## config.mk

```make
export PLATFORM = ihp-sg13g2
export DESIGN_NAME = fp_dot_accum
export DESIGN_NICKNAME = d
export VERILOG_FILES = /design/src/rtl/fp_pkg.sv /design/src/rtl/fp_add.sv /design/src/rtl/fp_mul.sv /design/src/rtl/fp_dot_accum.sv
export SDC_FILE = /design/constraint.sdc
export NUM_CORES = 2
export LEC_CHECK = 0
export BUFFER_PORTS_ARGS = -buffer_cell sg13g2_buf_1
export CAP_MARGIN = 30
export CORE_UTILIZATION = 40
export DETAILED_ROUTE_END_ITERATION = 6
export GPL_ROUTABILITY_DRIVEN = 0
export GPL_TIMING_DRIVEN = 0
export PLACE_DENSITY_LB_ADDON = 0.1
export RECOVER_POWER = 25
export REMOVE_ABC_BUFFERS = 1
export SLEW_MARGIN = 10
export SYNTH_ARGS = -nofsm -noshare
export SYNTH_HDL_FRONTEND = slang
export SYNTH_SLANG_ARGS = --single-unit
```

## constraint.sdc

```tcl
create_clock -name clk -period 6.3 [get_ports clk]
set_clock_uncertainty 0.15 [all_clocks]
set_input_delay 1.26 -clock clk [delete_from_list [all_inputs] [get_ports clk]]
set_output_delay 1.26 -clock clk [all_outputs]
set_load 0.1 [all_outputs]
```

## src/rtl/fp_pkg.sv

```systemverilog
// Shared FP32 types, constants and the dot-product FSM state encoding.
package fp_pkg;

    typedef struct packed {
        logic        s;
        logic [7:0]  e;
        logic [22:0] m;
    } fp32_t;

    localparam logic [31:0] FP_ZERO = 32'h0000_0000;
    localparam logic [31:0] FP_ONE  = 32'h3F80_0000;

    typedef enum logic [1:0] {IDLE, ACCUM, FLUSH, DONE} dot_state_t;

    // Any value with an all-zero magnitude field behaves as zero.
    function automatic logic is_zero(input fp32_t x);
        return {x.e, x.m} == 31'd0;
    endfunction

endpackage

```

## src/rtl/fp_add.sv

```systemverilog
// Combinational FP32 add: align by truncation, exact cancellation yields +0.
module fp_add
    import fp_pkg::*;
(
    input  logic [31:0] a,
    input  logic [31:0] b,
    output logic [31:0] sum
);
    fp32_t       fa, fb, big, sml, fr;
    logic [7:0]  sh;
    logic [23:0] mb, ms, mdif, mnorm;
    logic [24:0] msum;
    logic [4:0]  lz;
    logic        unused_mnorm;

    assign unused_mnorm = mnorm[23];

    always_comb begin
        fa   = a;
        fb   = b;
        big  = ({fb.e, fb.m} > {fa.e, fa.m}) ? fb : fa;
        sml  = ({fb.e, fb.m} > {fa.e, fa.m}) ? fa : fb;
        sh   = big.e - sml.e;
        mb   = {1'b1, big.m};
        ms   = {1'b1, sml.m} >> sh;
        msum = {1'b0, mb} + {1'b0, ms};
        mdif = mb - ms;
        lz   = '0;
        // Highest set bit is visited last, so it sets the leading-zero count.
        for (int i = 0; i < 24; i++) begin
            if (mdif[i]) lz = 5'(23 - i);
        end
        mnorm = mdif << lz;
        fr.s  = big.s;
        if (big.s == sml.s) begin
            fr.e = msum[24] ? big.e + 8'd1 : big.e;
            fr.m = msum[24] ? msum[23:1] : msum[22:0];
        end else begin
            fr.e = big.e - 8'(lz);
            fr.m = mnorm[22:0];
        end
        if (big.s != sml.s && mdif == '0) fr = FP_ZERO;
        if (is_zero(fb))      fr = fa;
        else if (is_zero(fa)) fr = fb;
        sum = fr;
    end

endmodule

```

## src/rtl/fp_mul.sv

```systemverilog
// Combinational FP32 multiply: sign XOR, truncated mantissa, no NaN/Inf handling.
module fp_mul
    import fp_pkg::*;
(
    input  logic [31:0] a,
    input  logic [31:0] b,
    output logic [31:0] p
);
    fp32_t       fa, fb, fr;
    logic [47:0] mp;
    logic [7:0]  ep;
    logic        unused_mp;

    assign unused_mp = ^mp[22:0];

    always_comb begin
        fa   = a;
        fb   = b;
        mp   = 48'({1'b1, fa.m}) * 48'({1'b1, fb.m});
        ep   = fa.e + fb.e - 8'd127 + 8'(mp[47]);
        fr.s = fa.s ^ fb.s;
        fr.e = ep;
        fr.m = mp[47] ? mp[46:24] : mp[45:23];
        if (is_zero(fa) || is_zero(fb)) begin
            fr.e = '0;
            fr.m = '0;
        end
        p = fr;
    end

endmodule

```

## src/rtl/fp_dot_accum.sv

```systemverilog
// Streaming FP32 dot product: one product register feeding a running-sum accumulator.
module fp_dot_accum
    import fp_pkg::*;
#(
    parameter int unsigned LEN_W = 8
) (
    input  logic             clk,
    input  logic             rst_n,
    input  logic             start,
    input  logic [LEN_W-1:0] len,
    input  logic             in_vld,
    output logic             in_rdy,
    input  logic [31:0]      a,
    input  logic [31:0]      b,
    output logic             busy,
    output logic             done,
    output logic [31:0]      res
);
    dot_state_t       state;
    logic [LEN_W-1:0] remaining;
    logic [31:0]      prod_q, acc, mul_out, add_out;
    logic             prod_vld;

    fp_mul u_mul (.a(a), .b(b), .p(mul_out));
    fp_add u_add (.a(acc), .b(prod_q), .sum(add_out));

    always_ff @(posedge clk or negedge rst_n) begin
        if (!rst_n) begin
            state     <= IDLE;
            remaining <= '0;
            prod_q    <= FP_ZERO;
            prod_vld  <= 1'b0;
            acc       <= FP_ZERO;
            in_rdy    <= 1'b0;
            busy      <= 1'b0;
            done      <= 1'b0;
            res       <= FP_ZERO;
        end else begin
            done     <= 1'b0;
            prod_vld <= 1'b0;
            if (prod_vld) acc <= add_out;
            case (state)
                IDLE: begin
                    if (start) begin
                        remaining <= len;
                        acc       <= FP_ZERO;
                        busy      <= 1'b1;
                        if (len == '0) begin
                            state <= FLUSH;
                        end else begin
                            state  <= ACCUM;
                            in_rdy <= 1'b1;
                        end
                    end
                end
                ACCUM: begin
                    if (in_vld && in_rdy) begin
                        prod_q    <= mul_out;
                        prod_vld  <= 1'b1;
                        remaining <= remaining - LEN_W'(1);
                        if (remaining == LEN_W'(1)) begin
                            state  <= FLUSH;
                            in_rdy <= 1'b0;
                        end
                    end
                end
                FLUSH: begin
                    // No new products enter here, so the pipe drains on this edge;
                    // take the sum that lands on the same edge.
                    state <= DONE;
                    done  <= 1'b1;
                    busy  <= 1'b0;
                    res   <= prod_vld ? add_out : acc;
                end
                DONE:    state <= IDLE;
                default: state <= IDLE;
            endcase
        end
    end

endmodule

```

# == Yosys cells after proc, flatten, opt, wreduce, memory -nomap -nowiden ==
# Cells that the tools add are included.
# word_totals
inputBits,76
output_inout_bits,35
reg_bits,110
elab_cells,105
# classes
shift,2
add_sub_neg,9
n_eq_ne,10
n_lt_le_gt_ge,1
mux,55
bitwise_logic,1
reduce_logical,17
mul,1
# op_table
op,count
two-way mux 32 bit,8
zero test 31 bit,4
two-way mux 5 bit,24
two-way mux 31 bit,2
multiplier 24 x 24 -> 48 bit,1
two-way mux 23 bit,2
greater-than comparator 31 bit,1
adder 24 x 24 -> 25 bit,1
zero test 24 bit,1
two-way mux 8 bit,3
left shift 24 x 5 -> 23 bit,1
right shift 24 x 8 -> 24 bit,1
subtractor 24 bit,1
one-hot mux 8 bit (2 select lines),1
adder 8 x 1 -> 8 bit,1
"adder 8 x 1 -> 8 bit, second input constant",1
adder 8 bit,1
"equality test 8 x 1 -> 1 bit, second input constant",1
zero test 8 bit,1
two-way mux 1 bit,8
two-way mux 2 bit,4
"!= test 2 bit, second input constant",4
one-hot mux 2 bit (4 select lines),1
"subtractor 8 x 1 -> 8 bit, second input constant",1
other kinds (16),22

# == Longest topological paths before layout ==
# depth
depth_word,37
depth_mapped,51
ltp_nobuf,34

# == Hierarchy ==
# A second synthesis with hierarchy kept.
# hier_totals
cells_unflattened,7592
hier_area_um2,84938.5
# modules_own_cells
mod,cells_each,instances,area_per_inst_um2
fp_mul,5256,1,55445.8
fp_add,2004,1,21035.8
fp_dot_accum,332,1,8456.8

# == Worst setup path after synthesis ==
# No wires, ideal clock.
# synth_path
kind,input to register
startpoint,input a[2]
endpoint,register prod_q[22]
arrival_ns,5.761
required_ns,6.027
n_path_buf,9
setup_time_ns,0.123
path_slack_ns,0.266
stages,43
cell_sequence,buf_8 -> buf_8 -> buf_8 -> buf_16 -> nand2_2 -> xor2_1 -> xnor2_1 -> xor2_1 -> xor2_1 -> xor2_1 -> xor2_1 -> xnor2_1 -> xor2_1 -> xnor2_1 -> a221oi_1 -> or3_1 -> a22oi_1 -> o21ai_1 -> [... 7 more ...] -> or2_1 -> and2_1 -> buf_8 -> o21ai_1 -> buf_4 -> a22oi_1 -> nor4_2 -> o21ai_1 -> a22oi_1 -> o21ai_1 -> buf_4 -> a221oi_1 -> a221oi_1 -> a21oi_1 -> nor4_2 -> o21ai_1 -> xnor2_1 -> o21ai_1
# synth_via
elab_chain_len,3
# synth_lines
item,line,text
start: declaration,fp_dot_accum.sv:13,"input logic [31:0] a,"
multiplier 24 x 24 -> 48 bit or zero test 31 bit (tied branches),"fp_mul.sv:19, fp_pkg.sv:17",
two-way mux 23 bit or logical OR 1 bit (tied branches),"fp_mul.sv:23, fp_mul.sv:24",
two-way mux 31 bit *,fp_mul.sv:24,if (is_zero(fa) || is_zero(fb)) begin
end signal: assignment,fp_dot_accum.sv:58,prod_q <= mul_out;
end: declaration,fp_dot_accum.sv:21,"logic [31:0] prod_q, acc, mul_out, add_out;"
# Mark *: on every way between the ends. The rest lies on a longest branch, timed or not.
# A chain may end at the register's enable or synchronous reset.

# == Worst setup path in the final report ==
# layout_path
startpoint,input a[1]
endpoint,register prod_q[29]
# layout_via
elab_chain_len,3
# layout_lines
item,line
multiplier 24 x 24 -> 48 bit or zero test 31 bit (tied branches),"fp_mul.sv:19, fp_pkg.sv:17"
adder 8 x 1 -> 8 bit or logical OR 1 bit (tied branches),"fp_mul.sv:20, fp_mul.sv:24"
two-way mux 31 bit *,fp_mul.sv:24
# Marks and branches as above.

==> reports/qor.yml <==
route:
  routedWlPerCell_um: 30.7
  route.metal4.wl_mm: 15.9
  vias: 48900
  drtIter0Drc: 3590
  routed_wirelength_mm: 226
  antenna_left: 0
  metal3WireLength_mm: 99.1
  firstDrtPassIters: 5
  drt-metal2-wl_mm: 111
  remaining_drc_errors: 0
  routed_via_density: 6.64
floorplanning:
  die_w_um: 472
  die_h_um: 472
  die_area_um2: 223000
  nWellTaps: 0
  start_util: 0.402
  core-area_um2: 190000
  io_pins: 111
  std_cell_rows: 115
global_route:
  grt_usage: 0.125
  grt_antenna_before_repair: 10
  grt.overflow.total: 0
  grt_pass1_wl_mm: 327
  grt_max_degree: 17
  grt_pass1_vias: 45100
timing:
  worst_pin_slew_ns: 0.526
  fin_ws_ns: -0.641
  drv_fanout: 1
  setup_viol: 83
  period_minus_slack_ns: 6.94
  min_period_over_period: 1.10
  fmax_ghz: 0.144
  hold_violations: 0
  finalMaxSlewViolations: 0
  max_slew_margin: 0.790
  rsz0062_at_grt: "true"
critical_path:
  start_kind: "primary input"
  path_depth: 46
  r2r_cells: 54
  cp_slowest_stage_delay_ns: 0.22
  startpoint: "a[1]"
  crit-reg2reg-launch: "prod_q[23]$_DFFE_PN0P_"
  rrSetupSlack_ns: -0.35
  cp.required_ns: 6.27
  crit_path_frequent_cell: "a221oi_1"
  critPathKind: "primary input to register"
  crit_path_end_kind: "register"
  critical_path.max_fanout: 8
  cp.arrival_ns: 6.91
  cpMaxStageDelayCell: "a21o_2"
  cp_top_family: "compound AO/OA/AOI/OAI gates"
  path_buf_inv: 13
yosys:
  ys_seq_area_frac: 0.0706
  ys_ff_latch: 110
  syn_area_per_cell_um2: 11.0
  synth_area_um2: 76300
  syn_inst: 6942
  ys_types: 39
  ys.warnings.count: 1
finish:
  nNetsFinal: 7433
  layout_commonest_cell: "nand2_1"
  fin_cells: 7358
  area_delta_synth_final_pct: 5.83
  layout_common_cells: "nand2_1 (993), buf_1 (814), xnor2_1 (800)"
  drive_gt1_frac: 0.0714
status:
  violations: "fanout limit, setup timing"
  status: "finished, violations left"
clock_network:
  cts_tree: "built"
  clock_path_buffers: 2
  root_buffer: "buf_16"
  cts_made_buffers: 17
  cts_hold_buf: 0
  clkSinkCount: 110
  clock_latency_ns: 0.24
  path_clk_slew_ns: 0.03
  cts_htree_levels: 4
min_path:
  min_from: "res[1]$_DFFE_PN0P_"
  hold_class: "register to register"
  hold_depth: 2
placement:
  place_inst: 6931
  port_buffers: 110
  hpwl_mm: 187
flow_run:
  max-cap-violations: 0
[metal layers]
layer,vias up,track usage,share of wire
Metal4,33,0.00766,0.070
Metal3,1868,0.201,0.44
Metal2,22900,0.301,0.49
Metal1,24100,-,-
Metal5,-,0,0.0013
[state kept, by name, summed over array words and instances (netlist names)]
register	count
acc	32
prod_q	32
res	32
remaining	8
state	2
busy	1
done	1
in_rdy	1
prod_vld	1
[Yosys cell counts]
cell      count  area (um2)
nand2_1    1027        7450
nor2_1      518        3760
nand3_1     163        1480
and2_1      227        2060
inv_1       221        1200
and3_2        1        12.7
nand2b_1    215        1950
buf_4       111        1610
nand2b_2      1        14.5
and4_1       18         261
buf_8        97        2290
nor2b_1     152        1380
buf_2       179        1620
a21o_1      174        2210
a21oi_2      16         232
or2_1       181        1640
xor2_1      271        3930
and3_1       47         597
dfrbpq_1    110        5390
mux2_1      158        2870
a22oi_1     145        1570
or3_1        25         318
inv_2         6        43.5
nand2_2      18         196
nor2_2        5        54.4
nor3_1      118        1070
nor4_2        8         174
nor3_2        5        81.6
nand4_1      91         991
nand3b_1     37         470
a21oi_1     470        4260
nor4_1       58         631
a221oi_1    112        1630
xnor2_1     800       11600
buf_16        5         227
o21ai_1     754        6840
or4_1         6        87.1
mux4_1       40        1520
buf_1       352        2550
[cell families (layout without fill, tap and decap cells)]
group           after synthesis  after routing  share of synthesized area
buf+inv                     971           1386                      0.125
other cells                   0              1                          0
mux                         198            198                     0.0575
simple gates               2921           2921                      0.323
xor+xnor                   1071           1071                      0.204
flops                       110            110                     0.0706
compound gates             1671           1671                      0.219
[final timing paths]
check / to
min in group asynchronous: res[19]$_DFFE_PN0P_
setup / recovery: prod_q[29]$_DFFE_PN0P_
hold / removal: res[1]$_DFFE_PN0P_
max in group asynchronous: prod_q[31]$_DFFE_PN0P_
setup reg to reg: res[21]$_DFFE_PN0P_
hold reg to reg: res[1]$_DFFE_PN0P_
[worst reg2reg max path, delay by kind of cell, from the launching register on]
family,cells,stage delay (ns)
compound gates,7,1.06
buf+inv,29,2.43
mux,4,0.64
flops,1,0.26
simple gates,12,1.74
xor+xnor,2,0.28
[cell type report]
type | instances | area, um2
sequential | 110 | 5400
antenna | 1 | 5.44
timing repair buffer | 1140 | 11400
fill | 12500 | 109000
inverter | 227 | 1250
clock buffer | 17 | 771
multi-input combinational | 5861 | 61900
clock inverter | 2 | 10.9
[metrics by stage]
stage	worst slack (ns)	hold slack [ns]	utilization	cell area (um2)	setup TNS [ns]
after floorplan	-3.74	0.122	-	68000	-204.17
after global placement	-7.74	0.121	0.363	68800	-584.28
after detailed placement	-2.63	0.124	0.387	73300	-205.08
after CTS	-0.527	0.132	0.410	77700	-14.14
after global routing	-1.00	0.145	0.426	80800	-54.89
final	-0.641	0.127	0.426	80800	-20.29
[what timing repair did]
| item | 4_1_cts | 5_1_grt |
|---|---|---|
| setup buffers | 277 | 174 |
| gates resized for setup | 421 | 239 |
| endpoints found under the setup margin | 93 | 93 |
| pin swaps | 195 | 210 |
Power is not shown: default switching activity piles up to over one toggle a cycle in this logic, so the estimate is an artifact.
